The PDK used here is IHP SG13G2 with a modified .lib file: the timing, capacitance and power values were changed, while the .lef, .gds and wire RC files are unchanged. All results below are for the modified .lib, and differ from what the original PDK gives.

File: config.mk
export PLATFORM = ihp-sg13g2
export DESIGN_NAME = csi2_pkt_hdr_tx
export DESIGN_NICKNAME = d
export VERILOG_FILES = /design/src/rtl/csi2_pkt_hdr_tx.sv
export SDC_FILE = /design/constraint.sdc
export NUM_CORES = 1
export LEC_CHECK = 0
export CAP_MARGIN = 20
export CORE_MARGIN = 17
export CORE_UTILIZATION = 40
export CTS_CLUSTER_SIZE = 7
export DETAILED_ROUTE_END_ITERATION = 8
export DONT_BUFFER_PORTS = 1
export LIB_FILES = /design/modified/sg13g2_stdcell_typ_1p20V_25C.lib
export PLACE_DENSITY_LB_ADDON = 0.3
export SYNTH_ARGS = -nofsm -noshare
export SYNTH_HDL_FRONTEND = slang
export SYNTH_SLANG_ARGS = --single-unit
export TNS_END_PERCENT = 10
File: constraint.sdc
create_clock -name clk_i -period 3.18 [get_ports clk_i]
set_clock_uncertainty 0.2 [all_clocks]
set_input_delay 0.636 -clock clk_i [delete_from_list [all_inputs] [get_ports clk_i]]
set_output_delay 0.636 -clock clk_i [all_outputs]
set_load 0.05 [all_outputs]
File: src/rtl/csi2_pkt_hdr_tx.sv
// csi2_pkt_hdr_tx - CSI-2 transmit packet framer.
// Takes a packet descriptor (VC, DT, WC) and builds the 32-bit packet header.
// The header carries the 6-bit Hamming ECC computed over its 24 data bits.
// Long packets (DT >= 0x10) are then followed by ceil(WC/4) payload words.
// Payload words pass through unmodified.
// All outputs come from a single output register that holds while stalled.
// Optional feature macro: CSI2_TX_ERR_INJECT_EN
//   When defined, adds inj_en_i/inj_mask_i.
//   These XOR a mask into header bits [29:0] for error-injection testing.
module csi2_pkt_hdr_tx (
    input  logic        clk_i,
    input  logic        rst_i,
    input  logic        hdr_valid_i,
    output logic        hdr_ready_o,
    input  logic [1:0]  vc_i,
    input  logic [5:0]  dt_i,
    input  logic [15:0] wc_i,
`ifdef CSI2_TX_ERR_INJECT_EN
    input  logic        inj_en_i,
    input  logic [29:0] inj_mask_i,
`endif
    input  logic        pld_valid_i,
    input  logic [31:0] pld_data_i,
    output logic        pld_ready_o,
    output logic [31:0] data_o,
    output logic        valid_o,
    output logic        last_o,
    input  logic        ready_i
);

    typedef enum logic [1:0] {
        IDLE,
        HDR,
        PLD
    } state_t;

    state_t      state;
    logic [14:0] pld_cnt;
    logic [31:0] hdr_hold;

    logic        out_en;
    logic        hdr_acc;
    logic        pld_acc;
    logic [23:0] hdr_bits;
    logic [5:0]  hdr_ecc;
    logic [31:0] hdr_word;
    logic [14:0] new_cnt;

    // The output register may load when it is empty or its word leaves this cycle.
    assign out_en      = !valid_o || ready_i;
    assign hdr_ready_o = (state == IDLE) && !rst_i;
    assign pld_ready_o = (state == PLD) && (pld_cnt != 15'd0) && out_en && !rst_i;
    assign hdr_acc     = hdr_valid_i && hdr_ready_o;
    assign pld_acc     = pld_valid_i && pld_ready_o;

    // Build the header word, its ECC and the payload word count from the incoming descriptor.
    always_comb begin
        hdr_bits   = {wc_i, vc_i, dt_i};
        hdr_ecc[0] = hdr_bits[0] ^ hdr_bits[1] ^ hdr_bits[2] ^ hdr_bits[4] ^ hdr_bits[5] ^ hdr_bits[7]
                   ^ hdr_bits[10] ^ hdr_bits[11] ^ hdr_bits[13] ^ hdr_bits[16] ^ hdr_bits[20]
                   ^ hdr_bits[21] ^ hdr_bits[22] ^ hdr_bits[23];
        hdr_ecc[1] = hdr_bits[0] ^ hdr_bits[1] ^ hdr_bits[3] ^ hdr_bits[4] ^ hdr_bits[6] ^ hdr_bits[8]
                   ^ hdr_bits[10] ^ hdr_bits[12] ^ hdr_bits[14] ^ hdr_bits[17] ^ hdr_bits[20]
                   ^ hdr_bits[21] ^ hdr_bits[22] ^ hdr_bits[23];
        hdr_ecc[2] = hdr_bits[0] ^ hdr_bits[2] ^ hdr_bits[3] ^ hdr_bits[5] ^ hdr_bits[6] ^ hdr_bits[9]
                   ^ hdr_bits[11] ^ hdr_bits[12] ^ hdr_bits[15] ^ hdr_bits[18] ^ hdr_bits[20]
                   ^ hdr_bits[21] ^ hdr_bits[22];
        hdr_ecc[3] = hdr_bits[1] ^ hdr_bits[2] ^ hdr_bits[3] ^ hdr_bits[7] ^ hdr_bits[8] ^ hdr_bits[9]
                   ^ hdr_bits[13] ^ hdr_bits[14] ^ hdr_bits[15] ^ hdr_bits[19] ^ hdr_bits[20]
                   ^ hdr_bits[21] ^ hdr_bits[23];
        hdr_ecc[4] = hdr_bits[4] ^ hdr_bits[5] ^ hdr_bits[6] ^ hdr_bits[7] ^ hdr_bits[8] ^ hdr_bits[9]
                   ^ hdr_bits[16] ^ hdr_bits[17] ^ hdr_bits[18] ^ hdr_bits[19] ^ hdr_bits[20]
                   ^ hdr_bits[22] ^ hdr_bits[23];
        hdr_ecc[5] = hdr_bits[10] ^ hdr_bits[11] ^ hdr_bits[12] ^ hdr_bits[13] ^ hdr_bits[14]
                   ^ hdr_bits[15] ^ hdr_bits[16] ^ hdr_bits[17] ^ hdr_bits[18] ^ hdr_bits[19]
                   ^ hdr_bits[21] ^ hdr_bits[22] ^ hdr_bits[23];
        hdr_word   = {2'b00, hdr_ecc, hdr_bits};
`ifdef CSI2_TX_ERR_INJECT_EN
        if (inj_en_i) begin
            hdr_word[29:0] = hdr_word[29:0] ^ inj_mask_i;
        end
`endif
        // ceil(wc / 4) without a 17-bit add: quotient plus one if any bytes remain
        if (dt_i >= 6'h10) begin
            new_cnt = {1'b0, wc_i[15:2]} + {14'd0, (wc_i[1:0] != 2'b00)};
        end else begin
            new_cnt = 15'd0;
        end
    end

    // Framing FSM and output register.
    // The FSM returns to IDLE as soon as a packet's final word is loaded,
    // so the next header can follow it with no bubble.
    // HDR holds a header that was accepted while the output register was still stalled.
    always_ff @(posedge clk_i) begin
        if (rst_i) begin
            state    <= IDLE;
            pld_cnt  <= 15'd0;
            hdr_hold <= 32'd0;
            data_o   <= 32'd0;
            valid_o  <= 1'b0;
            last_o   <= 1'b0;
        end else begin
            if (valid_o && ready_i) begin
                valid_o <= 1'b0;
            end
            case (state)
                IDLE: begin
                    if (hdr_acc) begin
                        pld_cnt <= new_cnt;
                        if (out_en) begin
                            data_o  <= hdr_word;
                            valid_o <= 1'b1;
                            last_o  <= (new_cnt == 15'd0);
                            state   <= (new_cnt == 15'd0) ? IDLE : PLD;
                        end else begin
                            hdr_hold <= hdr_word;
                            state    <= HDR;
                        end
                    end
                end
                HDR: begin
                    if (out_en) begin
                        data_o  <= hdr_hold;
                        valid_o <= 1'b1;
                        last_o  <= (pld_cnt == 15'd0);
                        state   <= (pld_cnt == 15'd0) ? IDLE : PLD;
                    end
                end
                PLD: begin
                    if (pld_acc) begin
                        data_o  <= pld_data_i;
                        valid_o <= 1'b1;
                        last_o  <= (pld_cnt == 15'd1);
                        pld_cnt <= pld_cnt - 15'd1;
                        if (pld_cnt == 15'd1) begin
                            state <= IDLE;
                        end
                    end
                end
                default: state <= IDLE;
            endcase
        end
    end

endmodule
File: ihp-sg13g2_excerpts/config.mk
# Excerpt of ihp-sg13g2/config.mk
# A value set with ?= is a default, which the design's own settings replace.
export DONT_USE_CELLS += \
sg13g2_lgcp_1 \
sg13g2_sighold \
sg13g2_slgcp_1 \
sg13g2_dfrbp_2
export IO_PLACER_V ?= Metal2
export IO_PLACER_H ?= Metal3
export CORE_MARGIN ?= 17.5
export PLACE_DENSITY ?= 0.65
export MIN_ROUTING_LAYER    ?= Metal2
export MAX_ROUTING_LAYER    ?= Metal5
File: ihp-sg13g2_excerpts/tech.lef
# Excerpt of ihp-sg13g2/lef/sg13g2_tech.lef
LAYER Metal2
  TYPE ROUTING ;
  DIRECTION VERTICAL ;
  PITCH 0.48 ;
  WIDTH 0.20 ;
END Metal2
LAYER Metal3
  TYPE ROUTING ;
  DIRECTION HORIZONTAL ;
  PITCH 0.42 ;
  WIDTH 0.20 ;
END Metal3
LAYER Metal4
  TYPE ROUTING ;
  DIRECTION VERTICAL ;
  PITCH 0.48 ;
  WIDTH 0.20 ;
END Metal4
LAYER Metal5
  TYPE ROUTING ;
  DIRECTION HORIZONTAL ;
  PITCH 0.42 ;
  WIDTH 0.20 ;
END Metal5
# Excerpt of ihp-sg13g2/lef/sg13g2_stdcell.lef
SITE CoreSite
  CLASS CORE ;
  SIZE 0.48 BY 3.78 ;
END CoreSite
File: ihp-sg13g2_excerpts/setRC.tcl
# Excerpt of ihp-sg13g2/setRC.tcl
# kohm/um and pF/um, for estimates until the routed wires are extracted.
set_layer_rc -layer Metal2 -resistance 2.53519E-03 -capacitance 1.69121E-04
set_layer_rc -layer Metal3 -resistance 1.54329E-03 -capacitance 1.82832E-04
set_layer_rc -layer Metal4 -resistance 6.31424E-04 -capacitance 1.66454E-04
set_layer_rc -layer Metal5 -resistance 6.84051E-04 -capacitance 8.57431E-05
set_wire_rc -signal -resistance 2.07259E-03 -capacitance 1.73072E-04
set_wire_rc -clock -resistance 2.48603E-03 -capacitance 1.44812E-04
File: ihp-sg13g2_excerpts/modified/cells.lib
/* Modified .lib (not the original IHP SG13G2 values) */
/* Excerpt of the modified library that the flow read. Cells: for some kinds of gate, the type with
   the most total area after synthesis. It also covers part of the worst setup path after synthesis.
   Some of that path's arcs have their delay table, with only the index points near the path's slews
   and loads. Further tables are examples, with their first few index points only. Everything else
   is left out. */
/* /design/modified/sg13g2_stdcell_typ_1p20V_25C.lib (modified) */
library (sg13g2_stdcell_typ_1p20V_25C) {
  delay_model : table_lookup;
  capacitive_load_unit (1,pf);
  leakage_power_unit : "1pW";
  time_unit : "1ns";
  voltage_unit : "1V";
  nom_voltage : 1.2;
  power_lut_template (POWER_7x7ds1) {
    variable_1 : input_transition_time;
    variable_2 : total_output_net_capacitance;
  }
  lu_table_template (TIMING_DELAY_7x7ds1) {
    variable_1 : input_net_transition;
    variable_2 : total_output_net_capacitance;
  }
  power_lut_template (passive_POWER_7x1ds1) {
    variable_1 : input_transition_time;
  }
  cell (sg13g2_a21oi_1) {
    area : 9.072;
    cell_leakage_power : 83.5682;
    pin (Y) {
      direction : "output";
      function : "!((A1*A2)+B1)";
      timing () {
        related_pin : "A1";
        timing_sense : negative_unate;
        timing_type : combinational;
        cell_rise (TIMING_DELAY_7x7ds1) {
          index_1 ("0.0186, 0.0966, 0.174");
          index_2 ("0.001, 0.0234");
          values ( \
            "0.0422192, 0.160833", \
            "0.065383, 0.190046", \
            "0.0780629, 0.214607" \
          );
        }
      }
    }
    pin (A1) {
      direction : "input";
      capacitance : 0.00316462;
    }
    pin (A2) {
      direction : "input";
      capacitance : 0.00320196;
    }
    pin (B1) {
      direction : "input";
      capacitance : 0.0030222;
    }
  }
  cell (sg13g2_and2_1) {
    area : 9.072;
    cell_leakage_power : 53.6679;
    pin (X) {
      direction : "output";
      function : "(A*B)";
      timing () {
        related_pin : "A";
        timing_sense : positive_unate;
        timing_type : combinational;
        cell_rise (TIMING_DELAY_7x7ds1) {
          index_1 ("0.0186, 0.0966");
          index_2 ("0.001, 0.0234");
          values ( \
            "0.0662975, 0.135082", \
            "0.0984872, 0.168245" \
          );
        }
      }
    }
    pin (A) {
      direction : "input";
      capacitance : 0.00350873;
    }
    pin (B) {
      direction : "input";
      capacitance : 0.00349985;
    }
  }
  cell (sg13g2_buf_1) {
    area : 7.2576;
    cell_leakage_power : 45.23;
    pin (X) {
      direction : "output";
      function : "A";
    }
    pin (A) {
      direction : "input";
      capacitance : 0.00287451;
    }
  }
  cell (sg13g2_buf_2) {
    area : 9.072;
    pin (X) {
      direction : "output";
      function : "A";
      timing () {
        related_pin : "A";
        timing_sense : positive_unate;
        timing_type : combinational;
        cell_fall (TIMING_DELAY_7x7ds1) {
          index_1 ("0.0186, 0.0966");
          index_2 ("0.001, 0.0468");
          values ( \
            "0.052501, 0.105408", \
            "0.0837027, 0.137728" \
          );
        }
      }
    }
    pin (A) {
      direction : "input";
      capacitance : 0.00332646;
    }
  }
  cell (sg13g2_buf_8) {
    area : 23.5872;
    pin (X) {
      direction : "output";
      function : "A";
      timing () {
        related_pin : "A";
        timing_sense : positive_unate;
        timing_type : combinational;
        cell_fall (TIMING_DELAY_7x7ds1) {
          index_1 ("0.0186, 0.0966");
          index_2 ("0.001, 0.1872");
          values ( \
            "0.0542151, 0.110582", \
            "0.0861703, 0.143578" \
          );
        }
      }
    }
    pin (A) {
      direction : "input";
      capacitance : 0.0108785;
    }
  }
  cell (sg13g2_dfrbpq_1) {
    area : 48.9888;
    cell_leakage_power : 336.941;
    pin (Q) {
      direction : "output";
      function : "IQ";
      timing () {
        related_pin : "CLK";
        timing_sense : non_unate;
        timing_type : rising_edge;
        cell_rise (TIMING_DELAY_7x7ds1) {
          index_1 ("0.0186, 0.0966");
          index_2 ("0.001, 0.0234");
          values ( \
            "0.153186, 0.217125", \
            "0.190005, 0.254508" \
          );
        }
      }
    }
    pin (CLK) {
      direction : "input";
      capacitance : 0.00299125;
      internal_power () {
        rise_power (passive_POWER_7x1ds1) {
          index_1 ("0.0186, 0.0966");
          values ( \
            "0.00894791, 0.00863501" \
          );
        }
      }
    }
    pin (D) {
      direction : "input";
      capacitance : 0.00153319;
    }
    pin (RESET_B) {
      direction : "input";
      capacitance : 0.00549359;
    }
    ff (IQ,IQN) {
      clear : "RESET_B'";
      clocked_on : "CLK";
      next_state : "D";
    }
  }
  cell (sg13g2_inv_1) {
    area : 5.4432;
    cell_leakage_power : 42.2121;
    pin (Y) {
      direction : "output";
      function : "!(A)";
      timing () {
        related_pin : "A";
        timing_sense : negative_unate;
        timing_type : combinational;
        cell_rise (TIMING_DELAY_7x7ds1) {
          index_1 ("0.0186, 0.0966");
          index_2 ("0.001, 0.0234");
          values ( \
            "0.0125445, 0.0517871", \
            "0.0242984, 0.0777012" \
          );
        }
      }
    }
    pin (A) {
      direction : "input";
      capacitance : 0.00378503;
    }
  }
  cell (sg13g2_mux2_1) {
    area : 18.144;
    cell_leakage_power : 155.194;
    pin (X) {
      direction : "output";
      function : "(!S*A0)+(S*A1)";
      timing () {
        related_pin : "A0";
        timing_sense : positive_unate;
        timing_type : combinational;
        cell_rise (TIMING_DELAY_7x7ds1) {
          index_1 ("0.0186, 0.0966");
          index_2 ("0.001, 0.0234");
          values ( \
            "0.0458799, 0.0868911", \
            "0.0665036, 0.107708" \
          );
        }
      }
    }
    pin (A0) {
      direction : "input";
      capacitance : 0.00316983;
    }
    pin (A1) {
      direction : "input";
      capacitance : 0.00328846;
    }
    pin (S) {
      direction : "input";
      capacitance : 0.00575735;
    }
  }
  cell (sg13g2_nand2_1) {
    area : 7.2576;
    cell_leakage_power : 41.4353;
    pin (Y) {
      direction : "output";
      function : "!(A*B)";
      timing () {
        related_pin : "A";
        timing_sense : negative_unate;
        timing_type : combinational;
        cell_rise (TIMING_DELAY_7x7ds1) {
          index_1 ("0.0186, 0.0966, 0.174");
          index_2 ("0.001, 0.0234");
          values ( \
            "0.0215821, 0.0825173", \
            "0.0415203, 0.123037", \
            "0.0514703, 0.155143" \
          );
        }
      }
    }
    pin (A) {
      direction : "input";
      capacitance : 0.00406916;
    }
    pin (B) {
      direction : "input";
      capacitance : 0.00419915;
    }
  }
  cell (sg13g2_nor2_1) {
    area : 7.2576;
    cell_leakage_power : 31.5109;
    pin (Y) {
      direction : "output";
      function : "!(A+B)";
      internal_power () {
        related_pin : "B";
        rise_power (POWER_7x7ds1) {
          index_1 ("0.0186, 0.0966, 0.174");
          index_2 ("0.001, 0.0234, 0.039");
          values ( \
            "0.00225438, 0.00267604, 0.00267857", \
            "0.00217019, 0.00242041, 0.00245625", \
            "0.00232571, 0.00239808, 0.0024173" \
          );
        }
      }
    }
    pin (A) {
      direction : "input";
      capacitance : 0.00428736;
    }
    pin (B) {
      direction : "input";
      capacitance : 0.00411587;
    }
  }
  cell (sg13g2_nor3_1) {
    area : 9.072;
    pin (Y) {
      direction : "output";
      function : "!(A+B+C)";
      timing () {
        related_pin : "C";
        timing_sense : negative_unate;
        timing_type : combinational;
        cell_rise (TIMING_DELAY_7x7ds1) {
          index_1 ("0.0186, 0.0966");
          index_2 ("0.039, 0.0648, 0.108");
          values ( \
            "0.365041, 0.574812, 0.92572", \
            "0.392897, 0.603244, 0.955501" \
          );
        }
      }
    }
    pin (A) {
      direction : "input";
      capacitance : 0.00424548;
    }
    pin (B) {
      direction : "input";
      capacitance : 0.00426139;
    }
    pin (C) {
      direction : "input";
      capacitance : 0.00408725;
    }
  }
  cell (sg13g2_o21ai_1) {
    area : 9.072;
    cell_leakage_power : 88.648;
    pin (Y) {
      direction : "output";
      function : "!((A1+A2)*B1)";
      timing () {
        related_pin : "A1";
        timing_sense : negative_unate;
        timing_type : combinational;
        cell_rise (TIMING_DELAY_7x7ds1) {
          index_1 ("0.0186, 0.0966, 0.174");
          index_2 ("0.001, 0.0234");
          values ( \
            "0.0581521, 0.194555", \
            "0.082953, 0.222748", \
            "0.0990791, 0.246876" \
          );
        }
      }
    }
    pin (A1) {
      direction : "input";
      capacitance : 0.00377614;
    }
    pin (A2) {
      direction : "input";
      capacitance : 0.00374147;
    }
    pin (B1) {
      direction : "input";
      capacitance : 0.00359479;
    }
  }
  cell (sg13g2_or4_1) {
    area : 14.5152;
    cell_leakage_power : 49.6436;
    pin (X) {
      direction : "output";
      function : "(A+B+C+D)";
      timing () {
        related_pin : "A";
        timing_sense : positive_unate;
        timing_type : combinational;
        cell_rise (TIMING_DELAY_7x7ds1) {
          index_1 ("0.0186, 0.0966, 0.174");
          index_2 ("0.001, 0.0234");
          values ( \
            "0.0668745, 0.135819", \
            "0.109524, 0.178317", \
            "0.138995, 0.209011" \
          );
        }
      }
    }
    pin (A) {
      direction : "input";
      capacitance : 0.00307954;
    }
    pin (B) {
      direction : "input";
      capacitance : 0.00297161;
    }
    pin (C) {
      direction : "input";
      capacitance : 0.00293262;
    }
    pin (D) {
      direction : "input";
      capacitance : 0.00283493;
    }
  }
  cell (sg13g2_tiehi) {
    area : 7.2576;
    cell_leakage_power : 37.743;
    pin (L_HI) {
      direction : "output";
      function : "1";
    }
  }
  cell (sg13g2_xnor2_1) {
    area : 14.5152;
    cell_leakage_power : 124.651;
    pin (Y) {
      direction : "output";
      function : "!(A^B)";
      timing () {
        related_pin : "A";
        timing_sense : non_unate;
        timing_type : combinational;
        cell_rise (TIMING_DELAY_7x7ds1) {
          index_1 ("0.0186, 0.0966, 0.174");
          index_2 ("0.001, 0.0234");
          values ( \
            "0.0522203, 0.178958", \
            "0.0786603, 0.20984", \
            "0.0950853, 0.236512" \
          );
        }
      }
      internal_power () {
        related_pin : "B";
        rise_power (POWER_7x7ds1) {
          index_1 ("0.0186, 0.0966, 0.174");
          index_2 ("0.001, 0.0234, 0.039");
          values ( \
            "0.00763647, 0.00760474, 0.00743148", \
            "0.00731277, 0.00746412, 0.00742734", \
            "0.00731813, 0.0074775, 0.00742471" \
          );
        }
      }
    }
    pin (A) {
      direction : "input";
      capacitance : 0.00612775;
    }
    pin (B) {
      direction : "input";
      capacitance : 0.00554626;
    }
  }
}
Results with the modified .lib:
# Yosys cells after proc, flatten, opt, wreduce, memory -nomap -nowiden

Cells that the tools add are included.

Order comparisons: 1
Multiplexer cells: 27
Bitwise gates (word level): 74
Add/subtract/negate cells: 2
Reductions and logical operators: 21
Equality and inequality tests: 8

Operators with widths:

| cell                                                                  | count |
|---|---|
| 32-bit 2-to-1 mux                                                     | 4 |
| 32-bit one-hot mux with 3 select lines                                | 1 |
| 1-bit bitwise XOR                                                     | 73 |
| 15-bit 2-to-1 mux                                                     | 3 |
| 15-bit zero test                                                      | 2 |
| 15-bit one-hot mux with 2 select lines                                | 1 |
| 14-bit by 1-bit adder with 15-bit output                              | 1 |
| 15-bit by 1-bit == test with 1-bit output, second input constant      | 1 |
| 15-bit nonzero test                                                   | 1 |
| 15-bit by 1-bit subtractor with 15-bit output, second input constant  | 1 |
| 2-bit 2-to-1 mux                                                      | 7 |
| 1-bit 2-to-1 mux                                                      | 8 |
| 2-bit inequality test, second input constant                          | 4 |
| 1-bit logical AND                                                     | 7 |
| 6-bit by 5-bit >= comparator with 1-bit output, second input constant | 1 |
| 1-bit one-hot mux with 3 select lines                                 | 2 |
| 2-bit one-hot mux with 3 select lines                                 | 1 |
| 3-bit AND reduction                                                   | 2 |
| 5-bit AND reduction                                                   | 1 |
| 4-bit AND reduction                                                   | 1 |
| 2-bit nonzero test                                                    | 2 |
| 3-bit nonzero test                                                    | 1 |
| 2-bit by 1-bit == test with 1-bit output, second input constant       | 1 |
| 2-bit == test, second input constant                                  | 1 |
| 5 further kinds                                                       | 6 |

Register bits after elaboration: 81
Bits of input ports: 61

# Longest topological paths before layout

Word-level depth: 16
Gate-level depth with buffers: 10
Depth with buffers taken out: 6

# Least setup slack after synthesis

No wires, ideal clock.

Path type: input port to output port
From: in rst_i
To: out hdr_ready_o
Arrival time: 1.354 ns
Setup slack: 0.990 ns
Stages on the path: 4
Required time: 2.344 ns
Path through: buf_2 > buf_8 > buf_8 > nor3_1

Word-level cells in the longest chain between the ends: 2

RTL lines:

| what              | RTL line | RTL |
|---|---|---|
| start, declared   | 12       | `input logic rst_i,` |
| 1-bit zero test   | 51       | `assign hdr_ready_o = (state == IDLE) && !rst_i;` |
| 1-bit logical AND | 51       |  |
| end, declared     | 14       | `output logic hdr_ready_o,` |

No other way between the ends.

# Worst setup path in the final report

From: reg state[1]
To: out pld_ready_o

Word-level cells in the longest chain between the ends: 4

RTL lines:

| what                            | RTL line | RTL |
|---|---|---|
| start, declared                 | 37       | `state_t state;` |
| start signal, assigned          | 115      | `state <= (new_cnt == 15'd0) ? IDLE : PLD;` |
| start signal, assigned          | 127      | `state <= (pld_cnt == 15'd0) ? IDLE : PLD;` |
| 2-bit == test                   | 52       | `assign pld_ready_o = (state == PLD) && (pld_cnt != 15'd0) && out_en && !rst_i;` |
| 1-bit logical AND (3 in series) | 52       |  |
| end, declared                   | 24       | `output logic pld_ready_o,` |

No other way between the ends.

# The excerpt's cells in the synthesized netlist

Cells by type:

| cell type        | count | area (um2) |
|---|---|---|
| dfrbpq_1         | 81    | 3968.1 |
| xnor2_1          | 57    | 827.4 |
| nor2_1           | 76    | 551.6 |
| nand2_1          | 70    | 508.0 |
| o21ai_1          | 56    | 508.0 |
| a21oi_1          | 49    | 444.5 |
| nor3_1           | 35    | 317.5 |
| buf_1            | 35    | 254.0 |
| buf_8            | 10    | 235.9 |
| inv_1            | 34    | 185.1 |
| and2_1           | 5     | 45.4 |
| or4_1            | 3     | 43.5 |
| buf_2            | 4     | 36.3 |
| mux2_1           | 2     | 36.3 |
| tiehi            | 1     | 7.3 |
| other types (24) | 141   | 1684.4 |
| total            | 659   | 9653.2 |

# Cell delays on the worst setup path before layout

No wires, ideal clock.

Path type: input port to output port
Arrival at the input port: 0.6360 ns

Arcs:

| cell type | timing arc | edge in and out | slew at the input (ns) | load capacitance (pF) | cell delay (ns) | arrival at the output (ns) |
|---|---|---|---|---|---|---|
| buf_2     | A->X       | fall->fall      | 0.0000                 | 0.0425                | 0.0928          | 0.7288 |
| buf_8     | A->X       | fall->fall      | 0.0650                 | 0.0499                | 0.0882          | 0.8169 |
| buf_8     | A->X       | fall->fall      | 0.0304                 | 0.0603                | 0.0771          | 0.8940 |
| nor3_1    | C->Y       | fall->rise      | 0.0328                 | 0.0500                | 0.4596          | 1.3536 |

Arrival time: 1.3536 ns
Required time: 2.3440 ns
Setup slack: 0.9904 ns

Results with the modified .lib:
==> load_flow_metrics.sql <==
INSERT INTO impl_metrics (metric_group, metric, value, unit) VALUES
('floorplan', 'io_pins', '97', ''),
('sta', 'fin_crit_sh', '0.6940', ''),
('cells_and_area', 'num-fill-cells', '1421', ''),
('synthesis', 'yosysWarnings', '1', ''),
('cells_and_area', 'multiInputGateArea', '0.004828', 'mm^2'),
('drt', 'route.detailed.wl_per_inst', '29.05', 'um'),
('hold_path', 'min-delay-path-class', 'flop to flop', ''),
('sta', 'rsz0062_at_grt', 'false', ''),
('synthesis', 'synth_area', '0.009654', 'mm^2'),
('placed_design', 'placed_area', '0.009859', 'mm^2'),
('cts', 'cts-buffers-inserted', '17', ''),
('sta', 'final_sum_of_negative_setup_slack', '0', 'ns'),
('cts', 'postCtsSetupBuffers', '0', ''),
('pwr', 'max-vdd-ir-drop', '2.424', 'mV'),
('global_routing', 'global_route_wire_length_before_repair', '33230', 'um'),
('floorplan', 'well_tap_count', '0', ''),
('worst_setup_path', 'critical-path-slowest-cell', 'sg13g2_a21oi_1', ''),
('worst_setup_path', 'timing.reg2reg.setup_slack', '1.06', 'ns'),
('worst_setup_path', 'critical_path.cell_chain', 'nor2b_2 -> buf_1 -> nand3_1 -> a21oi_1', ''),
('floorplan', 'fp-row-count', '40', ''),
('floorplan', 'design.die.area', '0.03586', 'mm^2'),
('drt', 'maxUsedRoutingLayer', 'Metal5', ''),
('sta', 'timing_max_transition_violations_final', '0', ''),
('worst_setup_path', 'worstPathArrival', '1.37', 'ns'),
('synthesis', 'unique_cell_type_count_in_the_yosys_netlist', '39', ''),
('cts', 'post_cts_hold_buffer_count', '0', ''),
('drt', 'drtPass1Iterations', '4', ''),
('worst_setup_path', 'critPathMaxStageDelay', '0.35', 'ns'),
('sta', 'final.hold.worst_slack', '0.08734', 'ns'),
('drt', 'routed_via_density', '6.324', ''),
('cells_and_area', 'syn_to_final_growth', '11.30', '%'),
('cells_and_area', 'regArea', '0.003968', 'mm^2'),
('synthesis', 'synth-seq-area-share', '0.4111', ''),
('hold_path', 'min_delay_worst_endpoint', 'hdr_hold[2]', ''),
('pwr', 'power_density_of_the_placed_cells', '252.7', 'mW/mm^2'),
('cells_and_area', 'commonest_non_fill_non_tap_cells_in_the_layout', '81 x sg13g2_dfrbpq_1, 81 x sg13g2_tiehi, 76 x sg13g2_nor2_1', ''),
('sta', 'layout_min_cycle_time', '2.207', 'ns'),
('sta', 'final_hold_vios', '0', ''),
('placed_design', 'place_hpwl', '17110', 'um'),
('worst_setup_path', 'r2r_cells', '9', ''),
('cts', 'clk_pin_slew_worst_paths', '0.03', 'ns'),
('cells_and_area', 'nNetsFinal', '802', ''),
('synthesis', 'post_synth_inst_count', '659', ''),
('cells_and_area', 'insertedDiodeCount', '0', ''),
('worst_setup_path', 'setup.worst_path.start_class', 'flop', ''),
('pwr', 'finalPower', '2.715', 'mW'),
('drt', 'detailroute.wirelength.metal3', '10180', 'um'),
('sta', 'slew_headroom', '0.7238', ''),
('placed_design', 'place_inst', '722', ''),
('worst_setup_path', 'crit_buf_inv', '1', ''),
('sta', 'max_clock_freq', '453.1', 'MHz'),
('synthesis', 'avg_cell_area_syn', '14.65', 'um^2'),
('status', 'violations_in_the_final_reports', 'fanout limit', ''),
('hold_path', 'min_delay_path_depth', '2', ''),
('drt', 'ant_nets', '0', ''),
('worst_setup_path', 'crit_path_max_fanout', '8', ''),
('placed_design', 'routabilityCongestion', '0.5221', ''),
('cts', 'clk_latency', '0.29', 'ns'),
('sta', 'fanout_violations', '1', ''),
('placed_design', 'place.port_buffers', '0', ''),
('cts', 'numClockSinks', '81', ''),
('drt', 'drc_errors', '0', ''),
('status', 'outcome', 'complete, but fails checks', ''),
('global_routing', 'grt_overflow', '0', ''),
('cells_and_area', 'final-instance-count-excl-fill', '754', ''),
('synthesis', 'synth-main-ff-cell', 'sg13g2_dfrbpq_1', ''),
('worst_setup_path', 'r2r_end', 'data_o[9]', ''),
('sta', 'finalSetupViolations', '0', ''),
('worst_setup_path', 'regToRegStartpoint', 'state[1]', ''),
('worst_setup_path', 'required', '2.34', 'ns'),
('global_routing', 'grt_antenna_before_repair', '0', '');
-- sequential cells by signal, summed over array words and instances (netlist names) --
name / flops
state: 2
data_o: 32
last_o: 1
hdr_hold: 30
pld_cnt: 15
valid_o: 1
-- Yosys cell counts, types with 13 or more instances --
cell type         n  area share
sg13g2_a21oi_1   49       0.046
sg13g2_a22oi_1   32       0.036
sg13g2_buf_1     35       0.026
sg13g2_dfrbpq_1  81        0.41
sg13g2_inv_1     34       0.019
sg13g2_nand2_1   70       0.053
sg13g2_nand2b_1  13       0.012
sg13g2_nand3_1   18       0.017
sg13g2_nor2_1    76       0.057
sg13g2_nor3_1    35       0.033
sg13g2_o21ai_1   56       0.053
sg13g2_xnor2_1   57       0.086
-- cell type report --
type	instances	share of cell area
multi-input cells	486	0.4493
clock buffers	32	0.08240
tie cells	81	0.05471
flip-flops and latches	81	0.3693
inverters	35	0.01790
repair buffers	39	0.02634
-- report_power, final --
group          switching (mW)  internal, mW
registers               0.119          1.19
clock network           0.408         0.549
logic                   0.301         0.146
-- cells by family after synthesis --
family,synth area share
xor+xnor,0.09022
flops,0.4111
simple gates,0.2543
compound gates,0.1517
other cells,0.0007518
mux,0.003759
buf+inv,0.08815
-- tightest hold or removal path, cell delays in order (launching register included) --
cell	delay, ns
sg13g2_dfrbpq_1	0.17
sg13g2_nand2_1	0.03
sg13g2_a21oi_1	0.05
-- worst max path at each step --
stage	slack (ns)	end	start	depth (start not counted)
after floorplan	0.99	hdr_ready_o	rst_i	4
after global placement	1.05	data_o[13]	rst_i	8
after detailed placement	0.94	data_o[9]	rst_i	8
after CTS	0.94	pld_ready_o	state[1]	4
after global routing	0.86	data_o[6]	state[1]	9
final	0.97	pld_ready_o	state[1]	4
-- metal layers --
| layer | up-vias | track usage |
|---|---|---|
| Metal5 | - | 0 |
| Metal4 | 2 | 0 |
| Metal3 | 156 | 0.1360 |
| Metal2 | 2215 | 0.1994 |
| Metal1 | 2395 | - |
-- per-stage QoR --
stage	util	setup slack, ns
global placement	0.4206	1.046
CTS	0.4584	0.9434
floorplan	-	0.9904
finish	0.4584	0.9730
detailed placement	0.4206	0.9449
global route	0.4584	0.8574
Note: power is estimated with default switching activity, not from simulation.
